$ cat src/rtl/mini_cpu_pipe.sv
// mini_cpu_pipe: 3-stage pipelined mini CPU (IF -> ID -> EX/WB).
// Has operand forwarding from EX into ID, a branch/jump flush, HALT, run/stall
// control and a combinational debug register read port.
// Optional feature: define MINI_CPU_MUL_EN to make op 9 a single-cycle MUL;
// without it op 9 is a NOP and no multiplier is built.
module mini_cpu_pipe #(
    parameter int DATA_W = 16,
    parameter int NREGS  = 16,
    parameter int PC_W   = 8
) (
    input  logic              clk,
    input  logic              reset,
    input  logic              run,
    output logic [PC_W-1:0]   imem_addr,
    input  logic [15:0]       imem_data,
    input  logic [3:0]        dbg_raddr,
    output logic [DATA_W-1:0] dbg_rdata,
    output logic              flag_n,
    output logic              flag_z,
    output logic              retire,
    output logic              halted
);

    localparam logic [3:0] OP_LOADI = 4'h0;
    localparam logic [3:0] OP_ADD   = 4'h1;
    localparam logic [3:0] OP_SUB   = 4'h2;
    localparam logic [3:0] OP_AND   = 4'h3;
    localparam logic [3:0] OP_OR    = 4'h4;
    localparam logic [3:0] OP_CMP   = 4'h5;
    localparam logic [3:0] OP_JMP   = 4'h6;
    localparam logic [3:0] OP_BZ    = 4'h7;
    localparam logic [3:0] OP_BN    = 4'h8;
`ifdef MINI_CPU_MUL_EN
    localparam logic [3:0] OP_MUL   = 4'h9;
`endif
    localparam logic [3:0] OP_HALT  = 4'hF;

    // Fetch / ID stage
    logic [PC_W-1:0]   r_pc;
    logic              r_id_valid;
    logic [15:0]       r_id_insn;
    // EX stage (operands already resolved in ID)
    logic              r_ex_valid;
    logic [3:0]        r_ex_op;
    logic [3:0]        r_ex_rd;
    logic [7:0]        r_ex_imm;
    logic [DATA_W-1:0] r_ex_a;
    logic [DATA_W-1:0] r_ex_b;
    // Architectural state
    logic              r_flag_n;
    logic              r_flag_z;
    logic              r_retire;
    logic              r_halted;
    logic [DATA_W-1:0] r_regs [NREGS];

    logic [DATA_W-1:0] w_ex_res;
    logic              w_ex_wr;
    logic              w_ex_setf;
    logic              w_ex_jmp;
    logic              w_ex_halt;
    logic              w_we;
    logic [PC_W-1:0]   w_target;
    logic [3:0]        w_rs1;
    logic [3:0]        w_rs2;
    logic [DATA_W-1:0] w_rs1_val;
    logic [DATA_W-1:0] w_rs2_val;

    assign w_rs1    = r_id_insn[7:4];
    assign w_rs2    = r_id_insn[3:0];
    assign w_target = PC_W'(r_ex_imm);
    assign w_we     = w_ex_wr && (int'(r_ex_rd) < NREGS);

    // EX: compute result, write/flag enables and control-flow decision
    always_comb begin
        // NOTE: every output of this block gets a default first, so no path
        // through the case statement can leave a latch behind.
        w_ex_res  = '0;
        w_ex_wr   = 1'b0;
        w_ex_setf = 1'b0;
        w_ex_jmp  = 1'b0;
        w_ex_halt = 1'b0;
        if (r_ex_valid) begin
            case (r_ex_op)
                OP_LOADI: begin w_ex_res = DATA_W'($signed(r_ex_imm)); w_ex_wr = 1'b1; w_ex_setf = 1'b1; end
                OP_ADD:   begin w_ex_res = r_ex_a + r_ex_b; w_ex_wr = 1'b1; w_ex_setf = 1'b1; end
                OP_SUB:   begin w_ex_res = r_ex_a - r_ex_b; w_ex_wr = 1'b1; w_ex_setf = 1'b1; end
                OP_AND:   begin w_ex_res = r_ex_a & r_ex_b; w_ex_wr = 1'b1; w_ex_setf = 1'b1; end
                OP_OR:    begin w_ex_res = r_ex_a | r_ex_b; w_ex_wr = 1'b1; w_ex_setf = 1'b1; end
                OP_CMP:   begin w_ex_res = r_ex_a - r_ex_b; w_ex_setf = 1'b1; end
`ifdef MINI_CPU_MUL_EN
                OP_MUL:   begin w_ex_res = r_ex_a * r_ex_b; w_ex_wr = 1'b1; w_ex_setf = 1'b1; end
`endif
                OP_JMP:   w_ex_jmp = 1'b1;
                // Flags already hold the result of the preceding instruction
                OP_BZ:    w_ex_jmp = r_flag_z;
                OP_BN:    w_ex_jmp = r_flag_n;
                OP_HALT:  w_ex_halt = 1'b1;
                default:  ;
            endcase
        end
    end

    // ID: register read with bypass of the value EX writes this cycle
    always_comb begin
        w_rs1_val = '0;
        w_rs2_val = '0;
        if (int'(w_rs1) < NREGS) begin
            w_rs1_val = (w_we && r_ex_rd == w_rs1) ? w_ex_res : r_regs[w_rs1];
        end
        if (int'(w_rs2) < NREGS) begin
            w_rs2_val = (w_we && r_ex_rd == w_rs2) ? w_ex_res : r_regs[w_rs2];
        end
    end

    // Pipeline control: fetch, stage advance, flush, halt and flags
    always_ff @(posedge clk) begin
        // NOTE: all sequential state uses non-blocking assignments so every
        // register samples the pre-edge values of the others.
        if (reset) begin
            r_pc       <= '0;
            r_id_valid <= 1'b0;
            r_id_insn  <= '0;
            r_ex_valid <= 1'b0;
            r_ex_op    <= '0;
            r_ex_rd    <= '0;
            r_ex_imm   <= '0;
            r_ex_a     <= '0;
            r_ex_b     <= '0;
            r_flag_n   <= 1'b0;
            r_flag_z   <= 1'b0;
            r_retire   <= 1'b0;
            r_halted   <= 1'b0;
        end else if (run) begin
            r_retire <= r_ex_valid;
            if (w_ex_setf) begin
                r_flag_n <= w_ex_res[DATA_W-1];
                r_flag_z <= (w_ex_res == '0);
            end
            if (w_ex_halt) begin
                // pc is deliberately left where it is from here on
                r_halted   <= 1'b1;
                r_id_valid <= 1'b0;
                r_ex_valid <= 1'b0;
            end else if (w_ex_jmp) begin
                r_pc       <= w_target;
                r_id_valid <= 1'b0;
                r_ex_valid <= 1'b0;
            end else if (!r_halted) begin
                r_pc       <= r_pc + PC_W'(1);
                r_id_valid <= 1'b1;
                r_id_insn  <= imem_data;
                r_ex_valid <= r_id_valid;
                r_ex_op    <= r_id_insn[15:12];
                r_ex_rd    <= r_id_insn[11:8];
                r_ex_imm   <= r_id_insn[7:0];
                r_ex_a     <= w_rs1_val;
                r_ex_b     <= w_rs2_val;
            end
        end
    end

    // Register file: written at the end of EX, cleared by reset
    always_ff @(posedge clk) begin
        if (reset) begin
            // NOTE: the register file is built from flops, so clearing every
            // entry on reset is legal; a RAM-based file could not do this.
            for (int i = 0; i < NREGS; i++) r_regs[i] <= '0;
        end else if (run && w_we) begin
            r_regs[r_ex_rd] <= w_ex_res;
        end
    end

    assign imem_addr = r_pc;
    assign dbg_rdata = (int'(dbg_raddr) < NREGS) ? r_regs[dbg_raddr] : '0;
    assign flag_n    = r_flag_n;
    assign flag_z    = r_flag_z;
    assign retire    = r_retire & run;
    assign halted    = r_halted;

endmodule

$ cat config.mk
export PLATFORM = asap7
export DESIGN_NAME = mini_cpu_pipe
export DESIGN_NICKNAME = d
export VERILOG_FILES = /design/src/rtl/mini_cpu_pipe.sv
export SDC_FILE = /design/constraint.sdc
export NUM_CORES = 1
export LEC_CHECK = 0
export BUFFER_PORTS_ARGS = -buffer_cell BUFx2_ASAP7_75t_R
export CORE_ASPECT_RATIO = 1.75
export CORE_UTILIZATION = 50
export CORNER = TC
export CTS_BUF_LIST = BUFx8_ASAP7_75t_R
export DETAILED_ROUTE_END_ITERATION = 7
export PLACE_DENSITY = 0.68
export SYNTH_ARGS = -nofsm -noshare
export SYNTH_HDL_FRONTEND = slang
export SYNTH_SLANG_ARGS = --single-unit
$ cat constraint.sdc
# times in ps, capacitances in fF
create_clock -name clk -period 1480 [get_ports clk]
set_input_delay 148 -clock clk [delete_from_list [all_inputs] [get_ports clk]]
set_output_delay 148 -clock clk [all_outputs]
set_load 1 [all_outputs]
-- Word-level counts from Yosys, hierarchy flattened
Memories as Yosys holds them, arrays and structs flattened. A register that Yosys moved wholly into a read port is not among the register bits.
Cells that the tools add are included.
- word-level logic and storage cells: 70
- RAM bits: 256
- output and inout bits: 28
- memories kept: 1
- flip-flop bits (word level): 46
- input bits: 23
- memory list (memory ; words ; bits a word ; rd ports ; clocked after Yosys merged registers in ; write ports ; RTL line ; text):
    r_regs ; 16 ; 16 ; 3 ; 2 ; 16 ; 54 ; logic [DATA_W-1:0] r_regs [NREGS];
- equality and inequality tests: 11
- $add $sub $neg: 3
- muxes and demuxes: 26
- reduce and logical (&&, ||, !) cells: 12
- bitwise logic cells: 6
- operators with widths (operator ; number):
    $pmux W16 S5 ; 1
    $mux W16 ; 2
    $mux W1 ; 19
    $add A16 B16 Y16 ; 1
    $and A16 B16 Y16 ; 1
    $eq A4 B3 Y1 const B ; 4
    $logic_not A16 Y1 ; 1
    $mux W8 ; 2
    $or A16 B16 Y16 ; 1
    $reduce_or A16 Y1 ; 1
    $sub A16 B16 Y16 ; 1
    $add A8 B1 Y8 const B ; 1
    $eq A4 B2 Y1 const B ; 2
    $eq A4 B4 Y1 const B ; 2
    $reduce_and A2 Y1 ; 3
    $reduce_or A6 Y1 ; 1
    $reduce_or A5 Y1 ; 1
    $eq A4 B1 Y1 const B ; 1
    $logic_not A4 Y1 ; 1
    $mux W4 ; 1
    $reduce_and A4 Y1 ; 1
    $ne A3 B1 Y1 const B ; 1
    $not A1 Y1 ; 3
    $pmux W1 S3 ; 1
    5 further kinds ; 5

-- Longest topological paths before layout
Gate-level depths: netlist of the first run.
- depth after elaboration: 10
- depth in mapped cells: 16
- depth with buffers taken out: 14

-- Worst setup path after synthesis of the first run
No wires, ideal clock.
- path type: register to register
- start: register r_ex_op[1]
- end: register r_flag_z, in the netlist flag_z
- stages on the path, launching flop included: 16
- setup time: 20.5 ps
- setup slack: 902.4 ps
- required time: 1459.5 ps
- buffers on the path: 1
- data arrival time: 557.1 ps
- clock period less this slack: 577.6 ps
- cell sequence: DFFHQNx1 -> INVx1 -> OR3x1 -> AND2x2 -> XNOR2x2 -> FAx1 -> NAND2x1 -> AOI221x1 -> OR5x1 -> AO21x1 -> AO221x1 -> BUFx3 -> OR5x1 -> OR5x1 -> OR5x1 -> NAND2x1
- word-level cells in the longest chain between the ends: 5
- elaborated cells between the ends (all ways): 14
- classes of those cells: eq/ne (5); mux (4); reduce/logical (5)
- RTL lines (element ; RTL line ; text):
    start, declared ; 44 ; logic [3:0] r_ex_op;
    start signal, assigned ; 153 ; r_ex_op <= r_id_insn[15:12];
    $eq A4 B3 Y1, or another cell as far along ; 83 ; case (r_ex_op)
    $reduce_or A2 Y1 (no line) / $reduce_or A6 Y1 (equally long branches) ; -- ;
    $pmux W16 S5 / $mux W1 (equally long branches) ; 83 ;
    $mux W16 / $mux W1 (equally long branches) ; 82 ; if (r_ex_valid) begin
    $logic_not A16 Y1 / $reduce_and A2 Y1 (equally long branches) ; -- ;
    end signal, assigned ; 137 ; r_flag_z <= (w_ex_res == '0);
    end, declared ; 51 ; logic r_flag_z;
Several ways; a longest one is shown, not always the timed one.
A chain may end at the register's enable or synchronous reset.

-- Worst setup path after layout of the first run
- start: input port dbg_raddr[1]
- end: output port dbg_rdata[8]
- word-level cells in the longest chain between the ends: 1
- RTL lines (element ; RTL line ; text):
    start, declared ; 16 ; input logic [3:0] dbg_raddr,
    $mem_v2 Z16 W16 ; -- ;
    end, declared ; 17 ; output logic [DATA_W-1:0] dbg_rdata,
Every way passes these cells.

==> impl_metrics.env, run 1 <==
export IMPL_die_w_um=22.2
export IMPL_rows=130
export IMPL_ys_warn_count=1
export IMPL_diodes=0
export IMPL_syn_area_per_cell_um2=0.115
export IMPL_die_y_um=37.4
export IMPL_vias=30100
export IMPL_synth_nets=3129
export IMPL_cts_resized=0
export IMPL_finalMaxSlewViolations=0
export IMPL_clock_path_buffers=3
export IMPL_initial_core_util_pct=50.5
export IMPL_vdd_drop_max_uv=941
export IMPL_cpMostUsedCell="OA211x2"
export IMPL_worstHoldStart="r_regs[15][11]$_SDFFCE_PN0P_"
export IMPL_rsz0062_at_grt="no"
export IMPL_critical_path_class="primary input to output pin"
export IMPL_post_cts_setup_buffers=0
export IMPL_ant_nets=0
export IMPL_path_buf_inv=3
export IMPL_first_iter_violations=886
export IMPL_synth_distinct_cells=46
export IMPL_synth_cells=3105
export IMPL_hold_buffers=0
export IMPL_holdWs_ps=62.6
export IMPL_synth_seq_cells=334
export IMPL_period_needed_ps=708
export IMPL_p_total_mw=0.681
export IMPL_drt_first_pass_iters=4
export IMPL_clk_pin_slew_ps=15
export IMPL_critPathLaunchType="primary input"
export IMPL_skew_ps=7.39
export IMPL_power_density_mw_per_mm2=1900
export IMPL_cts_sinks=334
export IMPL_p_leak_nw=342
export IMPL_drv_cap=0
export IMPL_slew_headroom_pct=9.09
export IMPL_syn_area_um2=358
export IMPL_tightest_slew_ps=291
export IMPL_grt_overflow=0
export IMPL_grt_pass1_vias=26100
export IMPL_cp_end_kind="output pin"
export IMPL_r2r_start="r_ex_op[3]$_SDFFE_PP0P_"
export IMPL_status="finished clean"
export IMPL_root_buffer="BUFx8"
export IMPL_dp_hpwl_mm=6.78
export IMPL_viasPerCell=9.40
export IMPL_drc_errors=0
export IMPL_drive_gt1_share_pct=31.9
export IMPL_final_cell_count_no_fill=3197
export IMPL_clk_latency_ps=90
export IMPL_fillCellCount=3716
export IMPL_drt_wl_total_mm=10.9
export IMPL_hold_path_class="register to register"
export IMPL_critPathArrivalTime_ps=560
export IMPL_grt_max_degree=161
export IMPL_regToRegSetupSlack_ps=785
export IMPL_grt_usage_pct=15.2
export IMPL_synthArstFlopShare_pct=0
export IMPL_syn2layout_area_growth_pct=0.399
export IMPL_grt_pass1_wl_mm=15.7
export IMPL_fin_tns_setup_ps=0
export IMPL_critical_path_top_delay_family="buffers and inverters"
export IMPL_fin_area_um2=360
export IMPL_crit_chain="BUFx5 > INVx1 > OA211x2 > OR3x1 > OA211x2 > AO21x1 > BUFx2"
export IMPL_required_ps=1332
export IMPL_path_max_fanout=60
export IMPL_setup_viol=0
export IMPL_dp_cells=3123
export IMPL_io_buffers=50
export IMPL_synth_main_ff_cell="DFFHQNx1"
export IMPL_coreArea_um2=709
export IMPL_dieArea_um2=831
export IMPL_tritoncts="built"
export IMPL_period_share_pct=47.8
export IMPL_wl_per_cell_um=3.42
export IMPL_hold_violations=0
export IMPL_io_pins=51
export IMPL_startpoint="dbg_raddr[1]"
export IMPL_critPathMaxStageDelay_ps=126
export IMPL_synth_yosys_seq_area_share_pct=27.2
export IMPL_place_gp_congestion=0.657
export IMPL_cp_slowest_cell="INVx1"
export IMPL_htreeDepth=2
export IMPL_placed_area_um2=349
export IMPL_nets=2930
export IMPL_clock_fmax_ghz=1.41
export IMPL_numCtsBuffers=40
## Yosys cell counts (8+ instances only)
cell type,n,share of area [%]
OA211x2,427,14
AND4x1,11,0.31
AOI211x1,14,0.68
XNOR2x2,18,0.81
AO21x1,275,6.7
AO32x1,8,0.26
NOR2x1,90,2.2
OAI22x1,9,0.37
DFFHQNx1,334,27
XOR2x2,16,0.72
NAND2x1,371,9.1
AND3x1,33,0.81
AND2x2,67,1.6
OR3x1,300,7.3
OAI21x1,239,7.8
NOR3x1,9,0.40
AOI21x1,14,0.46
OA222x2,11,0.54
OA21x2,175,5.0
AO221x1,9,0.37
BUFx2,319,6.5
INVx1,245,3.0
OR4x1,10,0.28
OR2x2,43,1.1
## through the flow
| step | utilization (%) | setup WS (ps) |
|---|---|---|
| 2_1_floorplan | - | 902 |
| 3_3_place_gp | 49.2 | 800 |
| 3_5_place_dp | 49.2 | 797 |
| 4_1_cts | 50.7 | 794 |
| 5_1_grt | 50.7 | 774 |
| 6_report | 50.7 | 772 |
## state kept, by name, summed over array words and instances (netlist names)
name and count:
r_id_insn 16, r_retire 1, r_ex_b 16, r_ex_rd 4, r_ex_a 16, halted 1
r_ex_op 4, flag_n 1, r_ex_imm 8, r_regs 256, flag_z 1, r_ex_valid 1
r_id_valid 1, imem_addr 8
## layout by cell type (no fill, tap or decap), types with 10 or more instances in the layout
cell type / netlist / layout
OA211x2: 427 / 427
NAND2x1: 371 / 371
DFFHQNx1: 334 / 328
OR3x1: 300 / 300
AO21x1: 275 / 275
INVx1: 245 / 255
OAI21x1: 239 / 239
OA21x2: 175 / 175
NOR2x1: 90 / 90
AND2x2: 67 / 67
BUFx8: 0 / 51
BUFx2: 319 / 47
OR2x2: 43 / 43
AND3x1: 33 / 33
BUFx3: 4 / 31
XNOR2x2: 18 / 18
XOR2x2: 16 / 16
AOI21x1: 14 / 14
AOI211x1: 14 / 14
OA222x2: 11 / 11
AND4x1: 11 / 11
OR4x1: 10 / 10
## logic make-up after synthesis
kind of cell	Yosys count	synth area share, %
buf+inv	572	9.72
xor+xnor	36	1.62
compound gates	1209	37.6
simple gates	951	23.8
fa+ha+maj	3	0.130
flops	334	27.2
## worst register-to-register path: stages, from the launching register on
cell and delay [ps]:
DFFHQNx1 103, NAND2x1 29, OR3x1 50, AND2x2 32, XNOR2x2 30, FAx1 33
NAND2x1 22, AOI221x1 24, OR5x1 68, AO21x1 32, AO221x1 78, OR5x1 65
OR5x1 49, OR5x1 50, NAND2x1 13
## final timing paths
path	end	cells past startpoint
worst max register to register	flag_z$_SDFFE_PP0P_	14
worst min register to register	r_regs[15][11]$_SDFFCE_PN0P_	2
worst max-delay path	dbg_rdata[8]	7
worst min-delay path	r_regs[15][11]$_SDFFCE_PN0P_	2
## metal layers
layer  vias up  GRT usage, %  routed length (µm)
M3        2556          34.4                5790
M7           -         0.134                  11
M6           2             0                   0
M2       16600          31.1                3350
M5           2          4.19                 442
M1       10600             -                   -
M4         313          3.03                1330
## power breakdown
group / switching, mW / internal [mW] / leakage (nW)
registers: 0.0116 / 0.274 / 74.0
clock network: 0.104 / 0.120 / 13.1
logic: 0.0916 / 0.0805 / 255
## layout make-up
type                       count  area, µm²  share of cell area, %
clock buffer                  51       8.92                   2.48
sequential                   334       97.5                   27.1
tap                          260       7.58                   2.11
inverter                     245       10.8                   2.99
timing repair buffer          86       7.65                   2.13
clock inverter                22       1.18                  0.328
multi-input combinational   2199        226                   62.8
No activity file was read; power rests on OpenSTA's default activity.
==> run 2, diff against run 1 <==
- PLACE_DENSITY: 0.68 -> 0.71
- clock period: 1480 -> 610 ps (I/O delays scaled with it)
==> impl_metrics.env, run 2 (synthesis results as in run 1) <==
export IMPL_status="complete, but fails checks"
export IMPL_violations="slew limit"
export IMPL_clock_path_buffers=3
export IMPL_hold_violations=0
export IMPL_critical_path_class="register to register"
export IMPL_vdd_drop_max_uv=1660
export IMPL_startpoint="r_ex_op[1]$_SDFFE_PP0P_"
export IMPL_viasPerCell=9.31
export IMPL_final_cell_mix="427 x OA211x2, 371 x NAND2x1, 328 x DFFHQNx1"
export IMPL_fin_util_pct=51.3
export IMPL_dieArea_um2=831
export IMPL_clk_pin_slew_ps=16
export IMPL_fillCellCount=3677
export IMPL_slew_headroom_pct=-20.6
export IMPL_period_share_pct=92.4
export IMPL_cp_end_kind="register"
export IMPL_syn2layout_area_growth_pct=1.50
export IMPL_root_buffer="BUFx8"
export IMPL_setup_viol=0
export IMPL_multi_input_area_um2=226
export IMPL_coreArea_um2=709
export IMPL_cpMostUsedCell="OR5x1"
export IMPL_required_ps=684
export IMPL_power_density_mw_per_mm2=4540
export IMPL_grt_usage_pct=15.0
export IMPL_ant_nets=0
export IMPL_numCtsBuffers=40
export IMPL_hold_path_class="primary input to register"
export IMPL_dp_hpwl_mm=6.91
export IMPL_tightest_slew_ps=386
export IMPL_final_setup_worst_slack_ps=46.4
export IMPL_drv_cap=0
export IMPL_critPathMaxStageDelay_ps=67
export IMPL_path_max_fanout=5
export IMPL_die_y_um=37.4
export IMPL_grt_max_degree=120
export IMPL_p_leak_nw=349
export IMPL_first_iter_violations=918
export IMPL_p_total_mw=1.65
export IMPL_io_pins=51
export IMPL_drt_wl_total_mm=10.9
export IMPL_placed_area_um2=353
export IMPL_fin_tns_setup_ps=0
export IMPL_critPathArrivalTime_ps=638
export IMPL_rows=130
export IMPL_initial_core_util_pct=50.5
export IMPL_drt_first_pass_iters=7
export IMPL_final_cell_count_no_fill=3239
export IMPL_grt_overflow=0
export IMPL_regMostFlops="r_regs"
export IMPL_post_cts_setup_buffers=0
export IMPL_diodes=0
export IMPL_cts_resized=0
export IMPL_dp_cells=3159
export IMPL_hold_buffers=4
export IMPL_period_needed_ps=564
export IMPL_die_w_um=22.2
export IMPL_rsz0062_at_grt="no"
export IMPL_seq_area_um2=97.5
export IMPL_mostFrequentLayoutCell="OA211x2"
export IMPL_pre_cts_ws_ps=46.3
export IMPL_vias=30200
export IMPL_worstHoldStart="imem_data[15]"
export IMPL_skew_ps=6.34
export IMPL_clock_fmax_ghz=1.77
export IMPL_nets=2971
export IMPL_finalMaxSlewViolations=138
export IMPL_clk_latency_ps=90
export IMPL_io_buffers=50
export IMPL_fin_area_um2=363
export IMPL_tritoncts="built"
export IMPL_grt_pass1_vias=26400
export IMPL_cts_sinks=334
export IMPL_largest_reg_flops=256
export IMPL_cp_slowest_cell="OR5x1"
export IMPL_r2r_start="r_ex_op[1]$_SDFFE_PP0P_"
export IMPL_place_gp_congestion=0.625
export IMPL_drc_errors=0
export IMPL_wl_per_cell_um=3.36
export IMPL_drive_gt1_share_pct=32.7
export IMPL_critPathLaunchType="register"
export IMPL_htreeDepth=2
export IMPL_holdWs_ps=5.88
export IMPL_crit_chain="INVx1 > OR3x1 > AND2x2 > XNOR2x2 > FAx1 > NAND2x1 > AOI221x1 > OR5x1 > AO21x1 > AO221x1 > OR5x1 > OR5x1 > OR5x1 > NAND2x1"
export IMPL_grt_pass1_wl_mm=15.5
[run 2: cell count changes in the layout (fill, tap and decap cells not counted)]
cell,change
BUFx10,+2
INVx4,+1
BUFx8,-3
BUFx2,+5
INVx3,+1
BUFx6f,+4
BUFx3,+30
INVx2,-3
CKINVDCx5p33,+1
INVx1,+4
[run 2: worst max-delay path: cells and delay by family, from the launching register on]
kind            cells  cell delay, ps
xor+xnor            1              30
simple gates        8             321
buf+inv             1              20
fa+ha+maj           1              32
flops               1              55
compound gates      3              90
[run 2: worst paths after layout]
| check | endpoint | slack (ps) | cells past startpoint |
|---|---|---|---|
| min | r_id_insn[15]$_SDFFE_PP0P_ | 6 | 2 |
| max | flag_z$_SDFFE_PP0P_ | 46 | 14 |
| min reg2reg | r_ex_a[9]$_SDFFE_PP0P_ | 60 | 1 |
| max reg2reg | flag_z$_SDFFE_PP0P_ | 46 | 14 |
[run 2: routing by layer]
layer | GRT usage [%] | wire length (µm) | up-vias
M3 | 34.1 | 5750 | 2666
M7 | 0.160 | 11 | -
M6 | 0.0223 | 13 | 4
M1 | - | - | 10600
M4 | 3.58 | 1380 | 407
M2 | 29.2 | 3120 | 16400
M5 | 5.44 | 614 | 8
[run 2: layout make-up]
type                            instances  area share (%)
Clock buffer                           48            2.31
Sequential cell                       334            26.8
Multi-Input combinational cell       2199            62.2
Clock inverter                         26           0.457
Inverter                              245            2.96
Timing Repair Buffer                  127            3.20
Tap cell                              260            2.09
[run 2: where the power goes]
part	total, mW	switching, mW	internal (mW)	leakage [nW]
clock	0.533	0.257	0.277	12.7
combinational	0.431	0.231	0.200	262
sequential	0.684	0.0207	0.664	74.0
==> run 3, diff against run 2 <==
- ABC_AREA: unset -> 1
==> impl_metrics.env, run 3 <==
export IMPL_status="finished clean"
export IMPL_tritoncts="built"
export IMPL_cpMostUsedCell="OAI21x1"
export IMPL_yosysTopAreaCellShare_pct=29.0
export IMPL_synth_adder_area_share_pct=0.0999
export IMPL_io_buffers=50
export IMPL_critPathMaxStageDelay_ps=76
export IMPL_post_cts_setup_buffers=0
export IMPL_cts_resized=0
export IMPL_hold_path_class="primary input to register"
export IMPL_synthSimpleGateAreaFrac_pct=11.4
export IMPL_synth_comb_area_leader="compound AO/OA/AOI/OAI gates"
export IMPL_clk_latency_ps=87
export IMPL_mostFrequentLayoutCell="AO21x1"
export IMPL_io_pins=51
export IMPL_yosysMostFrequentCell="AO21x1"
export IMPL_clk_pin_slew_ps=17
export IMPL_synth_main_ff_cell="DFFHQNx1"
export IMPL_dieArea_um2=783
export IMPL_drt_first_pass_iters=7
export IMPL_grt_pass1_vias=25900
export IMPL_cts_sinks=334
export IMPL_syn_area_um2=336
export IMPL_synth_nets=2994
export IMPL_initial_core_util_pct=50.5
export IMPL_skew_ps=6.43
export IMPL_grt_overflow=0
export IMPL_critPathArrivalTime_ps=648
export IMPL_grt_pass1_wl_mm=15.4
export IMPL_internal_power_mw=1.11
export IMPL_rsz0062_at_grt="no"
export IMPL_swShare_pct=32.6
export IMPL_dp_hpwl_mm=6.71
export IMPL_syn_area_per_cell_um2=0.113
export IMPL_syn2layout_area_growth_pct=2.37
export IMPL_regToRegSetupSlack_ps=31
export IMPL_synth_yosys_seq_area_share_pct=29.0
export IMPL_synth_distinct_cells=40
export IMPL_synth_top_cell_by_area="DFFHQNx1"
export IMPL_power_switching_mw=0.536
export IMPL_wl_per_cell_um=3.49
export IMPL_synth_cells=2970
export IMPL_critPathLaunchType="register"
export IMPL_pwr_share_seq_pct=41.2
export IMPL_required_ps=678
export IMPL_vias=29300
export IMPL_synthTopCellsByCount="640 x AO21x1, 395 x OA21x2, 385 x INVx1, 334 x DFFHQNx1, 258 x BUFx2"
export IMPL_p_leak_nw=310
export IMPL_slew_headroom_pct=3.27
export IMPL_fin_util_pct=51.7
export IMPL_crit_chain="INVx1 > NAND2x1 > NOR2x1 > BUFx3 > AOI211x1 > OAI21x1 > AND2x2 > NAND2x1 > NOR3x1 > OAI21x1 > NOR2x1 > OAI21x1 > NAND2x1 > OAI21x1 > AND2x4 > OAI21x1 > AOI21x1"
export IMPL_critical_path_top_delay_family="simple AND/OR/NAND/NOR gates"
export IMPL_finalMaxSlewViolations=0
export IMPL_period_needed_ps=579
export IMPL_clock_path_buffers=3
export IMPL_grt_usage_pct=16.3
export IMPL_fin_area_um2=344
export IMPL_largest_reg_flops=256
export IMPL_ant_nets=0
export IMPL_critical_path_class="register to register"
export IMPL_combPwrFrac_pct=27.9
export IMPL_setup_viol=0
export IMPL_regMostFlops="r_regs"
export IMPL_cp_end_kind="register"
export IMPL_synthArstFlopShare_pct=0
export IMPL_die_y_um=36.3
export IMPL_power_density_mw_per_mm2=4790
export IMPL_synth_area_leaders="DFFHQNx1 29%, AO21x1 17%, OA21x2 12%"
export IMPL_grt_max_degree=147
export IMPL_drive_gt1_share_pct=24.1
export IMPL_power_frac_clock_pct=30.9
export IMPL_ys_warn_count=1
export IMPL_placed_area_um2=333
export IMPL_coreArea_um2=665
export IMPL_tightest_slew_ps=310
export IMPL_fin_tns_setup_ps=0
export IMPL_place_gp_congestion=0.623
export IMPL_first_iter_violations=748
export IMPL_drv_cap=0
export IMPL_path_buf_inv=2
export IMPL_vdd_drop_max_uv=1730
export IMPL_synth_xor_area_share_pct=0.908
export IMPL_diodes=0
export IMPL_viasPerCell=9.31
export IMPL_htreeDepth=2
export IMPL_path_max_fanout=19
export IMPL_numCtsBuffers=38
export IMPL_clock_fmax_ghz=1.73
export IMPL_synth_seq_cells=334
export IMPL_cp_slowest_cell="DFFHQNx1"
export IMPL_synth_compound_area_share_pct=47.5
export IMPL_nets=2889
export IMPL_drc_errors=0
export IMPL_drt_wl_total_mm=11.0
export IMPL_final_cell_mix="640 x AO21x1, 395 x OA21x2, 393 x INVx1"
export IMPL_root_buffer="BUFx8"
export IMPL_die_w_um=21.6
export IMPL_period_share_pct=95.0
export IMPL_rows=126
export IMPL_hold_violations=0
==> run 3: per-stage QoR <==
step	hold WS, ps	cells	power, mW	setup WS (ps)
final	6.58	3144	1.64	30.5
after global routing	1.99	3144	1.67	21.0
after CTS	2.44	3143	1.63	46.3
after detailed placement	61.3	3068	1.14	55.5
after global placement	59.4	3068	1.14	58.9
after floorplan	53.8	2970	1.08	122
==> run 3: power groups by stage <==
stage	Clock, mW	Sequential (mW)	Combinational [mW]
2_1_floorplan	0	0.690	0.386
3_3_place_gp	0	0.699	0.442
3_5_place_dp	0	0.699	0.446
4_1_cts	0.504	0.678	0.447
5_1_grt	0.525	0.677	0.468
6_report	0.508	0.677	0.459
==> run 3: what timing repair did <==
action	CTS	global route
setup endpoints to repair	0	0
hold buffers	8	0
endpoints found under the hold margin	8	0
==> run 3: per-layer routing <==
layer	GRT usage [%]	vias up	wire, µm
M5	7.58	6	808
M6	0.00812	4	2
M7	0.212	-	17
M2	31.1	15700	2880
M1	-	10300	-
M3	36.1	2853	5660
M4	4.13	479	1610
==> run 3: cell type report <==
cell class | count | area [µm²]
clock buffer | 47 | 8.22
timing repair buffer | 124 | 11.3
sequential | 334 | 97.5
tap | 252 | 7.35
fill | 3524 | 321
clock inverter | 20 | 0.948
multi-input combinational | 1979 | 201
inverter | 388 | 17.2
==> run 3: worst paths after layout <==
kind	from	to	depth (start not counted)
setup / recovery	r_ex_op[0]$_SDFFE_PP0P_	r_ex_a[15]$_SDFFE_PP0P_	17
hold / removal	imem_data[15]	r_id_insn[15]$_SDFFE_PP0P_	2
setup reg to reg	r_ex_op[0]$_SDFFE_PP0P_	r_ex_a[15]$_SDFFE_PP0P_	17
hold reg to reg	r_ex_imm[4]$_SDFFE_PP0P_	r_ex_imm[4]$_SDFFE_PP0P_	1
==> run 3: logic make-up after synthesis <==
family / after synthesis
AOI/OAI and AO/OA: 1549
xor gates and xnor gates: 19
DFF: 334
adders and majority gates: 2
and+or+nand+nor: 409
buffers and inverters: 657
